==> src/rtl/fetch_ctrl.sv <==
// -----------------------------------------------------------------------------
// fetch_ctrl
// Instruction-fetch sequencer. Owns the architectural PC and issues
// single-outstanding requests to instruction memory over a req/ready
// handshake. Fetched {pc, instruction} pairs go into a small FIFO whose head
// is presented, registered, at the IF/ID boundary. Decode stalls are absorbed
// by the FIFO. Redirects flush the FIFO, and a request still outstanding when
// a redirect arrives is drained and its data is dropped.
//
// Ports:
//   clk            clock
//   reset          asynchronous, active-high reset
//   imem_req       fetch request valid (held stable until imem_ready)
//   imem_addr      fetch address, word aligned
//   imem_ready     memory accepts request; imem_rdata valid in that cycle
//   imem_rdata     fetched instruction
//   id_stall       decode cannot accept; current output is held
//   redirect_valid branch/jump taken; flush and refetch
//   redirect_pc    redirect target (low two bits ignored)
//   instr_valid    instr_out/pc_out hold a live instruction
//   instr_out      instruction to IF/ID
//   pc_out         PC of instr_out
// -----------------------------------------------------------------------------
module fetch_ctrl #(
    parameter logic [31:0] RESET_PC  = 32'h0000_0000,
    parameter int          BUF_DEPTH = 2,
    parameter logic [31:0] PC_STEP   = 32'd4
) (
    input  logic        clk,
    input  logic        reset,
    output logic        imem_req,
    output logic [31:0] imem_addr,
    input  logic        imem_ready,
    input  logic [31:0] imem_rdata,
    input  logic        id_stall,
    input  logic        redirect_valid,
    input  logic [31:0] redirect_pc,
    output logic        instr_valid,
    output logic [31:0] instr_out,
    output logic [31:0] pc_out
);

    localparam int PTR_W = (BUF_DEPTH > 1) ? $clog2(BUF_DEPTH) : 1;
    localparam logic [PTR_W:0] DEPTH_C = (PTR_W + 1)'(BUF_DEPTH);

    typedef enum logic [1:0] {
        ST_IDLE  = 2'd0,
        ST_FETCH = 2'd1,
        ST_HOLD  = 2'd2,
        ST_DRAIN = 2'd3
    } state_t;

    state_t             state_r, state_s;
    logic [31:0]        pc_r, pc_s;
    logic               req_r, req_s;
    logic [31:0]        addr_r, addr_s;

    logic [31:0]        fifo_pc_r    [BUF_DEPTH];
    logic [31:0]        fifo_instr_r [BUF_DEPTH];
    logic [PTR_W-1:0]   wr_ptr_r, wr_ptr_s;
    logic [PTR_W-1:0]   rd_ptr_r, rd_ptr_s;
    logic [PTR_W:0]     count_r, count_s;

    logic               valid_r, valid_s;
    logic [31:0]        instr_r, instr_s;
    logic [31:0]        pc_out_r, pc_out_s;

    logic               xfer_s;
    logic               push_s;
    logic               pop_s;
    logic [31:0]        redir_pc_s;

    assign imem_req    = req_r;
    assign imem_addr   = addr_r;
    assign instr_valid = valid_r;
    assign instr_out   = instr_r;
    assign pc_out      = pc_out_r;

    // Handshake qualifiers; a redirect discards both the push and the pop of its cycle.
    always_comb begin
        xfer_s     = req_r & imem_ready;
        push_s     = (state_r == ST_FETCH) & xfer_s & ~redirect_valid;
        pop_s      = valid_r & ~id_stall & ~redirect_valid;
        redir_pc_s = {redirect_pc[31:2], 2'b00};
    end

    // FIFO pointer and occupancy update.
    always_comb begin
        wr_ptr_s = wr_ptr_r;
        rd_ptr_s = rd_ptr_r;
        count_s  = count_r;
        if (redirect_valid) begin
            wr_ptr_s = {PTR_W{1'b0}};
            rd_ptr_s = {PTR_W{1'b0}};
            count_s  = {(PTR_W + 1){1'b0}};
        end else begin
            if (push_s) begin
                wr_ptr_s = wr_ptr_r + {{(PTR_W - 1){1'b0}}, 1'b1};
            end else begin
                wr_ptr_s = wr_ptr_r;
            end
            if (pop_s) begin
                rd_ptr_s = rd_ptr_r + {{(PTR_W - 1){1'b0}}, 1'b1};
            end else begin
                rd_ptr_s = rd_ptr_r;
            end
            count_s = count_r + {{PTR_W{1'b0}}, push_s} - {{PTR_W{1'b0}}, pop_s};
        end
    end

    // Next registered FIFO head; bypass the entry being written this cycle.
    always_comb begin
        valid_s  = valid_r;
        instr_s  = instr_r;
        pc_out_s = pc_out_r;
        if (redirect_valid) begin
            valid_s = 1'b0;
        end else if (count_s == {(PTR_W + 1){1'b0}}) begin
            valid_s = 1'b0;
        end else begin
            valid_s = 1'b1;
            if (push_s && (wr_ptr_r == rd_ptr_s)) begin
                instr_s  = imem_rdata;
                pc_out_s = addr_r;
            end else begin
                instr_s  = fifo_instr_r[rd_ptr_s];
                pc_out_s = fifo_pc_r[rd_ptr_s];
            end
        end
    end

    // Fetch FSM next state, PC and request register values.
    always_comb begin
        state_s = state_r;
        pc_s    = pc_r;
        req_s   = req_r;
        addr_s  = addr_r;
        case (state_r)
            ST_IDLE: begin
                state_s = ST_FETCH;
                req_s   = 1'b1;
                if (redirect_valid) begin
                    pc_s   = redir_pc_s;
                    addr_s = redir_pc_s;
                end else begin
                    addr_s = pc_r;
                end
            end
            ST_FETCH: begin
                if (redirect_valid) begin
                    pc_s = redir_pc_s;
                    if (xfer_s) begin
                        state_s = ST_FETCH;
                        req_s   = 1'b1;
                        addr_s  = redir_pc_s;
                    end else begin
                        // Old request stays on the bus until memory takes it.
                        state_s = ST_DRAIN;
                    end
                end else if (xfer_s) begin
                    pc_s = pc_r + PC_STEP;
                    if (count_s == DEPTH_C) begin
                        state_s = ST_HOLD;
                        req_s   = 1'b0;
                    end else begin
                        state_s = ST_FETCH;
                        req_s   = 1'b1;
                        addr_s  = pc_r + PC_STEP;
                    end
                end else begin
                    state_s = ST_FETCH;
                end
            end
            ST_HOLD: begin
                if (redirect_valid) begin
                    pc_s    = redir_pc_s;
                    state_s = ST_FETCH;
                    req_s   = 1'b1;
                    addr_s  = redir_pc_s;
                end else if (count_s < DEPTH_C) begin
                    state_s = ST_FETCH;
                    req_s   = 1'b1;
                    addr_s  = pc_r;
                end else begin
                    state_s = ST_HOLD;
                end
            end
            ST_DRAIN: begin
                if (redirect_valid) begin
                    pc_s = redir_pc_s;
                end else begin
                    pc_s = pc_r;
                end
                if (xfer_s) begin
                    // Killed response arrives now; its data is never pushed.
                    state_s = ST_FETCH;
                    req_s   = 1'b1;
                    addr_s  = pc_s;
                end else begin
                    state_s = ST_DRAIN;
                end
            end
            default: begin
                state_s = ST_IDLE;
                req_s   = 1'b0;
                addr_s  = pc_r;
            end
        endcase
    end

    // Control and output registers.
    always_ff @(posedge clk or posedge reset) begin
        if (reset) begin
            state_r  <= ST_IDLE;
            pc_r     <= RESET_PC;
            req_r    <= 1'b0;
            addr_r   <= RESET_PC;
            wr_ptr_r <= {PTR_W{1'b0}};
            rd_ptr_r <= {PTR_W{1'b0}};
            count_r  <= {(PTR_W + 1){1'b0}};
            valid_r  <= 1'b0;
            instr_r  <= 32'h0000_0000;
            pc_out_r <= 32'h0000_0000;
        end else begin
            state_r  <= state_s;
            pc_r     <= pc_s;
            req_r    <= req_s;
            addr_r   <= addr_s;
            wr_ptr_r <= wr_ptr_s;
            rd_ptr_r <= rd_ptr_s;
            count_r  <= count_s;
            valid_r  <= valid_s;
            instr_r  <= instr_s;
            pc_out_r <= pc_out_s;
        end
    end

    // FIFO storage.
    always_ff @(posedge clk or posedge reset) begin
        if (reset) begin
            for (int i = 0; i < BUF_DEPTH; i++) begin
                fifo_pc_r[i]    <= 32'h0000_0000;
                fifo_instr_r[i] <= 32'h0000_0000;
            end
        end else if (push_s) begin
            fifo_pc_r[wr_ptr_r]    <= addr_r;
            fifo_instr_r[wr_ptr_r] <= imem_rdata;
        end else begin
            fifo_pc_r[wr_ptr_r]    <= fifo_pc_r[wr_ptr_r];
            fifo_instr_r[wr_ptr_r] <= fifo_instr_r[wr_ptr_r];
        end
    end

endmodule
==> config.mk <==
export PLATFORM = asap7
export DESIGN_NAME = fetch_ctrl
export DESIGN_NICKNAME = d
export VERILOG_FILES = /design/src/rtl/fetch_ctrl.sv
export SDC_FILE = /design/constraint.sdc
export NUM_CORES = 1
export LEC_CHECK = 0
export BUFFER_PORTS_ARGS = -buffer_cell BUFx2_ASAP7_75t_R
export CAP_MARGIN = 20
export CORE_MARGIN = 2
export CORE_UTILIZATION = 60
export CORNER = TC
export DETAILED_ROUTE_END_ITERATION = 7
export GPL_ROUTABILITY_DRIVEN = 0
export PLACE_DENSITY_LB_ADDON = 0.3
export SLEW_MARGIN = 20
export SYNTH_ARGS = -nofsm -noshare
export SYNTH_HDL_FRONTEND = slang
export SYNTH_SLANG_ARGS = --single-unit
==> constraint.sdc <==
# times in ps, capacitances in fF
create_clock -name clk -period 1750 [get_ports clk]
set_clock_uncertainty 5 [all_clocks]
set_input_delay 262.5 -clock clk [delete_from_list [all_inputs] [get_ports clk]]
set_output_delay 262.5 -clock clk [all_outputs]
set_load 2 [all_outputs]
==> key figures, run 1 <==
Setup path
  – Crit-path cells: BUFx2, BUFx3, INVx4, AND3x1, AND3x1, OR4x1, NAND2x2, NOR2x2, INVx2, OA211x2, AOI21x1
  – Worst reg2reg setup slack: 1088 ps
  – Critical Path Sink: instr_out[23]$_DFFE_PP0P_
  – Critical Path End Type: flip-flop
  – Critical Path AT: 951 ps
  – Critical path launch point type: input pin
  – Setup crit start: redirect_valid
  – Critical-path top delay cell: INVx2
  – Reg-to-Reg End: instr_out[9]$_DFFE_PP0P_
  – Most Frequent Cell on Critical Path: AND3x1
  – Reg2reg path depth: 9
  – FF-to-FF Start: state_r[0]$_DFF_PP0_
  – Slowest stage delay, CP: 122 ps
  – Req. time, crit path: 1820 ps
  – CP max FO: 65
  – WS Path Type: in -> reg

Drt
  – Final wirelength: 4392 microns
  – DRC viols: 0
  – M4 WL: 567 microns
  – Vias per inst: 7.414
  – Avg WL per Cell: 2.301 microns
  – Antenna-violating nets left: 0
  – DR pass1 iterations: 4
  – WL M3: 2150 microns
  – WL M2: 1528 microns
  – Via count: 14150
  – First DRT Iteration DRCs: 302

Clock network
  – Skew-Pair Late Insertion Delay: 105 ps
  – H-tree depth: 1
  – Longest Clk Path Bufs: 3
  – Hold_buf cts: 0
  – CTS sink count: 264
  – CTS tree: done
  – Root buf cell: BUFx4
  – TritonCTS buffer count: 31
  – Post CTS Setup Buffer Count: 0
  – Clock transition at the registers of the reported paths: 16 ps
  – Resized Gates After CTS: 0

Floorplanning
  – Io pins: 167
  – Die H: 22.35 microns
  – Die outline area: 499.4 sq um
  – Num rows: 67
  – Core area: 330.2 sq um
  – Die W: 22.35 microns
  – Initial Util: 61.18%

Pwr
  – Peak supply drop: 0.0008465 V
  – Leakage Power: 158.7 nW
  – Pwr dens: 3273 mW/mm^2

Yosys
  – Share of the synthesized area in the top cell type: 49.55%
  – Yosys Warn Count: 1
  – Mean Syn Cell Area: 0.1475 sq um
  – Primary FF master, synth: DFFASRHQNx1
  – Post-synthesis sequential area ratio: 49.55%
  – Netlist Area Pre-Place: 202.0 sq um
  – Netlist cell types: 37
  – Post-Synthesis Cells: 1369
  – Cell with the most instances after synthesis: DFFASRHQNx1
  – Most area-consuming cells after synthesis: DFFASRHQNx1 50%, AOI21x1 6.5%, AO21x1 6.3%
  – Post-synth ARST share: 100.0%
  – Synth area leader: DFFASRHQNx1
  – Flops & latches, synth: 264
  – Synth top cells by count: 264 x DFFASRHQNx1, 146 x AO21x1, 123 x NAND2x1, 114 x INVx1, 112 x AOI21x1

Finish
  – Nets: 1821
  – Share of layout cells above drive strength 1: 31.32%
  – Post-route insts no fill: 1909
  – Area Overhead vs Synth: 14.87%
  – Util after Layout: 70.27%
  – Number of diodes: 0

STA
  – RSZ-0062 raised after global routing: no
  – Worst Setup Slack, final: 868.4 ps
  – Relative slew slack: 15.28%
  – Final min period: 881.6 ps
  – Final Setup Violations: 0
  – Hold Slack: 52.23 ps
  – Final setup TNS: 0 ps
  – Slew Viols, Final: 0
  – Fin crit share: 50.38%
  – Worst Tran Pin Value: 271.1 ps
  – Fmax: 1134 MHz
  – Hold Fails Final Rpt: 0

Place
  – Placed cells: 1849
  – Setup slack at placement: 787.1 ps
  – Dpl hpwl: 2906 microns
  – Port bufs: 164

GRT
  – Total gr overflow: 0
  – Gr usage total: 10.29%
  – Pin count of the biggest net entering global routing: 97
  – Vias in the first global route: 12620
  – First-pass GRT wire length: 6840 microns

Min path
  – Hold_sp: instr_out[17]$_DFFE_PP0P_
  – Hold crit path type: reg -> reg

Run status
  – Status: finished, final reports clean

Flow run
  – Max cap viols: 0
[layout make-up]
cell class	instances	area [sq um]
multi-input combinational	892	88.38
tap	134	3.907
inverter	116	5.190
tie	264	11.55
sequential	264	100.1
fill	1744	98.15
timing repair buffer	183	14.55
clock inverter	2	0.1750
clock buffer	54	8.194
[stage by stage]
step / power, W / cell area (sq um)
6_report: 0.0007595 / 232.0
5_1_grt: 0.0007853 / 232.0
2_1_floorplan: 0.0005628 / 213.5
3_3_place_gp: 0.0006050 / 222.4
4_1_cts: 0.0007601 / 230.8
3_5_place_dp: 0.0006113 / 222.4
[cells by family (layout without fill, tap and decap cells)]
family / after synthesis / in the layout / synth area share [%]
other cells: 1 / 264 / 0.02165
simple gates: 429 / 429 / 19.02
compound gates: 441 / 441 / 22.99
buf+inv: 212 / 355 / 6.677
flops: 264 / 264 / 49.55
xor+xnor: 22 / 22 / 1.747
[layer usage]
layer | global-route usage, % | up-vias | share of wire [%]
M1 | - | 5068 | -
M2 | 24.66 | 7845 | 35
M7 | 0 | - | 0
M3 | 20.57 | 1079 | 49
M4 | 2.921 | 162 | 13
M6 | 0 | 0 | 0
M5 | 2.232 | 0 | 3.3
[power by group]
group          switching [W]  total (W)  leakage (nW)  internal, W
Sequential         0.0000543   0.000326          48.7     0.000271
Clock              0.0000632   0.000151          11.1    0.0000877
Combinational       0.000137   0.000283          99.0     0.000145
Total               0.000255   0.000759           159     0.000504
[cells in the final DEF (no fill, tap or decap), types with 2 or more instances in the layout]
master       synthesis  layout
BUFx2               83     175
AOI211x1             3       3
AOI22x1              3       3
OR3x1               25      25
BUFx3                5      14
INVx2                1       2
TIEHIx1              1     264
OR4x1               14      14
NAND2x1            123     123
AO21x1             146     146
XNOR2x2             17      17
XOR2x2               5       5
OA21x2              85      85
AND4x1               5       5
INVx4                1       2
DFFASRHQNx1        264     264
BUFx16f              0       3
AOI21x1            112     112
BUFx4                0       3
BUFx10               0       3
BUFx8                0      37
INVx1              114     112
NOR3x1               2       2
OAI21x1             13      13
AO32x1               5       5
OR2x2               44      44
OR5x1                5       5
NAND3x1              2       2
AND3x1              37      37
OA211x2             70      70
AND2x2              88      88
NOR2x1              81      81
[worst min-delay path by stage]
stage,endpoint,cells past startpoint
finish,instr_out[17]$_DFFE_PP0P_,1
global route,instr_out[17]$_DFFE_PP0P_,1
CTS,instr_out[17]$_DFFE_PP0P_,1
detailed placement,instr_out[17]$_DFFE_PP0P_,1
global placement,pc_out[23]$_DFFE_PP0P_,1
floorplan,instr_out[0]$_DFFE_PP0P_,1
[critical path, delay by kind of cell]
| kind | cells | cell delay [ps] |
|---|---|---|
| and+or+nand+nor | 5 | 260 |
| buffers and inverters | 4 | 258 |
| AOI/OAI and AO/OA | 2 | 112 |
[sequential cells by signal, indices dropped and copies added, names as in the netlist]
| signal | count |
|---|---|
| wr_ptr_r | 1 |
| imem_req | 1 |
| instr_valid | 1 |
| pc_out | 32 |
| imem_addr | 32 |
| rd_ptr_r | 1 |
| fifo_pc_r | 64 |
| pc_r | 32 |
| instr_out | 32 |
| state_r | 2 |
| fifo_instr_r | 64 |
| count_r | 2 |
(Power assumes the default switching activity.)
==> run 2, diff against run 1 <==
- ABC_AREA: unset -> 1
- CORE_UTILIZATION: 60 -> 54
- clock period: 1750 -> 710 ps (I/O delays scaled with it)
==> key figures, run 2 <==
Clock network
  – Post CTS Setup Buffer Count: 0 (unchanged)
  – H-tree depth: 2 (+1)
  – Hold_buf cts: 0 (unchanged)
  – Root buf cell: BUFx4
  – Skew-Pair Late Insertion Delay: 94 ps (-11 ps)
  – CTS tree: done
  – TritonCTS buffer count: 34 (+9.7%)
  – CTS sink count: 264 (unchanged)
  – Longest Clk Path Bufs: 3 (unchanged)
  – Resized Gates After CTS: 0 (unchanged)
  – Clock transition at the registers of the reported paths: 15 ps (-2 ps)

Setup path
  – Slowest stage delay, CP: 78 ps (-44 ps)
  – Critical path launch point type: flip-flop
  – CP max FO: 26 (-60%)
  – Critical-path top delay cell: NAND3x1
  – Crit path max-delay family: simple AND/OR/NAND/NOR gates
  – WS Path Type: reg -> reg
  – Buf+Inv Stages, Crit Path: 3 (-1)
  – Req. time, crit path: 777 ps (-1043 ps)
  – Critical Path End Type: flip-flop
  – Critical Path AT: 568 ps (-383 ps)
  – Crit-path cells: INVx3, NAND2x2, INVx2, AOI21x1, XNOR2x2, NOR2x2, NOR2x2, NAND3x1, BUFx6f, NAND3x1, NAND2x1

GRT
  – First-pass GRT wire length: 6997 microns (+2.3%)
  – Vias in the first global route: 13330 (+5.6%)
  – Total gr overflow: 0 (unchanged)
  – Gr usage total: 8.966% (-1.3 points)
  – Pin count of the biggest net entering global routing: 130 (+34%)

STA
  – Fmax: 1995 MHz
  – Final min period: 501.3 ps
  – Final setup TNS: 0 ps (unchanged)
  – Relative slew slack: 31.81% (+17 points)
  – Final Setup Violations: 0 (unchanged)
  – Slew Viols, Final: 0 (unchanged)
  – Hold Fails Final Rpt: 0 (unchanged)
  – Worst Tran Pin Value: 218.2 ps (-52.91 ps)
  – RSZ-0062 raised after global routing: no
  – Fin crit share: 70.61%

Pwr
  – Pwr dens: 7073 mW/mm^2 (+120%)
  – Reg power frac: 40.5% (-2.4 points)
  – Internal power: 0.001166 W (+130%)
  – Switch Pwr: 0.0006143 W (+140%)
  – Peak supply drop: 0.001901 V (+120%)
  – Clock power share: 21.5% (+1.6 points)
  – Leakage Power: 163.1 nW (+2.8%)
  – Switch share: 34.51% (+0.95 points)
  – Combinational share of power: 38.0% (+0.7 points)

Min path
  – Hold crit path type: in -> async

Yosys
  – Synth top cells by count: 264 x DFFASRHQNx1, 253 x NOR2x1, 243 x AO21x1, 206 x INVx1, 196 x NAND2x1
  – Post-synthesis sequential area ratio: 45.53% (-4.0 points)
  – Post-synth ARST share: 100.0% (unchanged)
  – Netlist cell types: 32 (-14%)
  – Flops & latches, synth: 264 (unchanged)
  – Cell with the most instances after synthesis: DFFASRHQNx1
  – Compound-gate portion of the synthesized area: 21.54% (-1.5 points)
  – Mean Syn Cell Area: 0.1362 sq um (-7.7%)
  – Post-synthesis adder-cell area fraction: 0% (unchanged)
  – Synth area leader: DFFASRHQNx1
  – Share of the synthesized area in the top cell type: 45.53% (-4.0 points)
  – Primary FF master, synth: DFFASRHQNx1
  – Yosys Warn Count: 1 (unchanged)
  – Simple-gate share of the synthesized area: 23.79% (+4.8 points)
  – Netlist Area Pre-Place: 219.8 sq um (+8.8%)
  – XOR/XNOR share of the synthesized area: 0.7297% (-1.0 points)
  – Most area-consuming cells after synthesis: DFFASRHQNx1 46%, NOR2x1 10%, AO21x1 9.7%
  – Post-Synthesis Cells: 1614 (+18%)
  – Largest family of logic cells by synthesized area: simple AND/OR/NAND/NOR gates

Floorplanning
  – Die H: 24.17 microns (+8.2%)
  – Io pins: 167 (unchanged)
  – Core area: 401.4 sq um (+22%)
  – Die outline area: 584.4 sq um (+17%)
  – Initial Util: 54.76% (-6.4 points)
  – Die W: 24.17 microns (+8.2%)
  – Num rows: 74 (+10%)

Finish
  – Top Registers: fifo_instr_r (64), fifo_pc_r (64)
  – Nets: 2068 (+14%)
  – Most frequent cells in the layout: 264 x DFFASRHQNx1, 264 x TIEHIx1, 253 x NOR2x1
  – Share of layout cells above drive strength 1: 18.11% (-13 points)
  – Post-Layout Inst Area: 251.7 sq um (+8.5%)
  – Number of diodes: 0 (unchanged)
  – Area Overhead vs Synth: 14.51%

Flow run
  – Max cap viols: 0 (unchanged)

Drt
  – Vias per inst: 6.882 (-7.2%)
  – Antenna-violating nets left: 0 (unchanged)
  – Final wirelength: 4432 microns (+0.91%)
  – First DRT Iteration DRCs: 336 (+11%)
  – Via count: 14930 (+5.5%)
  – DRC viols: 0 (unchanged)
  – DR pass1 iterations: 4 (unchanged)
  – Avg WL per Cell: 2.043 microns (-11%)

Place
  – Port bufs: 164 (unchanged)
  – Dpl hpwl: 2984 microns (+2.7%)
  – Placed cell areas: 240.8 sq um (+8.3%)

Run status
  – Status: finished, final reports clean
[run 2: cell count changes after synthesis, sizes merged, moves of 12 or more]
cell / previous run / this run
OA211: 70 / 7
OR3: 25 / 2
OR4: 14 / 2
NOR2: 82 / 255
NAND2: 124 / 201
AO21: 146 / 243
OAI21: 13 / 119
NAND3: 2 / 39
OR2: 44 / 0
AOI21: 112 / 16
XNOR2: 17 / 2
OA21: 85 / 72
AND2: 89 / 17
INV: 116 / 212
[run 2: power by group through the flow]
stage	combinational, W	sequential [W]	clock, W
finish	0.000676	0.000721	0.000384
global route	0.000714	0.000730	0.000404
CTS	0.000675	0.000721	0.000387
detailed placement	0.000672	0.000729	0
global placement	0.000665	0.000727	0
floorplan	0.000566	0.000718	0
[run 2: metal layers]
metal | track usage [%] | vias up | wire, microns
M1 | - | 5634 | -
M2 | 21.87 | 8205 | 1642
M4 | 2.426 | 136 | 513
M7 | 0 | - | 0
M3 | 17.79 | 951 | 2146
M5 | 1.753 | 0 | 130
M6 | 0 | 0 | 0
[run 2: final timing paths]
kind	slack, ps	depth (start not counted)	end	from
min in group clk	33	2	fifo_instr_r[48]$_DFFE_PP0P_	imem_rdata[16]
worst min-delay path	21	2	imem_addr[1]$_DFFE_PP0P_	reset
worst min register to register	54	1	pc_r[1]$_DFFE_PP0P_	pc_r[1]$_DFFE_PP0P_
max in group asynchronous	497	4	pc_out[9]$_DFFE_PP0P_	reset
worst max register to register	209	11	imem_addr[18]$_DFFE_PP0P_	imem_req$_DFFE_PP0P_
worst max-delay path	209	11	imem_addr[18]$_DFFE_PP0P_	imem_req$_DFFE_PP0P_
[run 2: layout make-up]
type	instances	area, sq um
Timing Repair Buffer	186	16.27
Tie cell	264	11.55
Inverter	212	9.521
Sequential cell	264	100.1
Tap cell	148	4.316
Fill cell	2144	149.7
Clock buffer	58	8.719
Multi-Input combinational cell	1037	101.2
[run 2: kinds of logic (layout without fill, tap and decap cells)]
logic type      Yosys count  count (layout)
compound gates          473             473
other cells               1             264
xor+xnor                 10              10
buf+inv                 312             456
flops                   264             264
simple gates            554             554
[run 2: metrics by stage]
step / setup slack, ps / std cells / power [W] / hold slack (ps) / utilization, %
after global routing: 188.6 / 2169 / 0.001848 / 14.58 / 62.71
after global placement: 172.3 / 2106 / 0.001391 / 53.83 / 59.99
after detailed placement: 164.4 / 2106 / 0.001401 / 54.86 / 59.99
after floorplan: 242.1 / 1877 / 0.001284 / 52.34 / -
after CTS: 211.7 / 2164 / 0.001783 / 28.03 / 62.17
final: 208.7 / 2169 / 0.001780 / 21.27 / 62.71
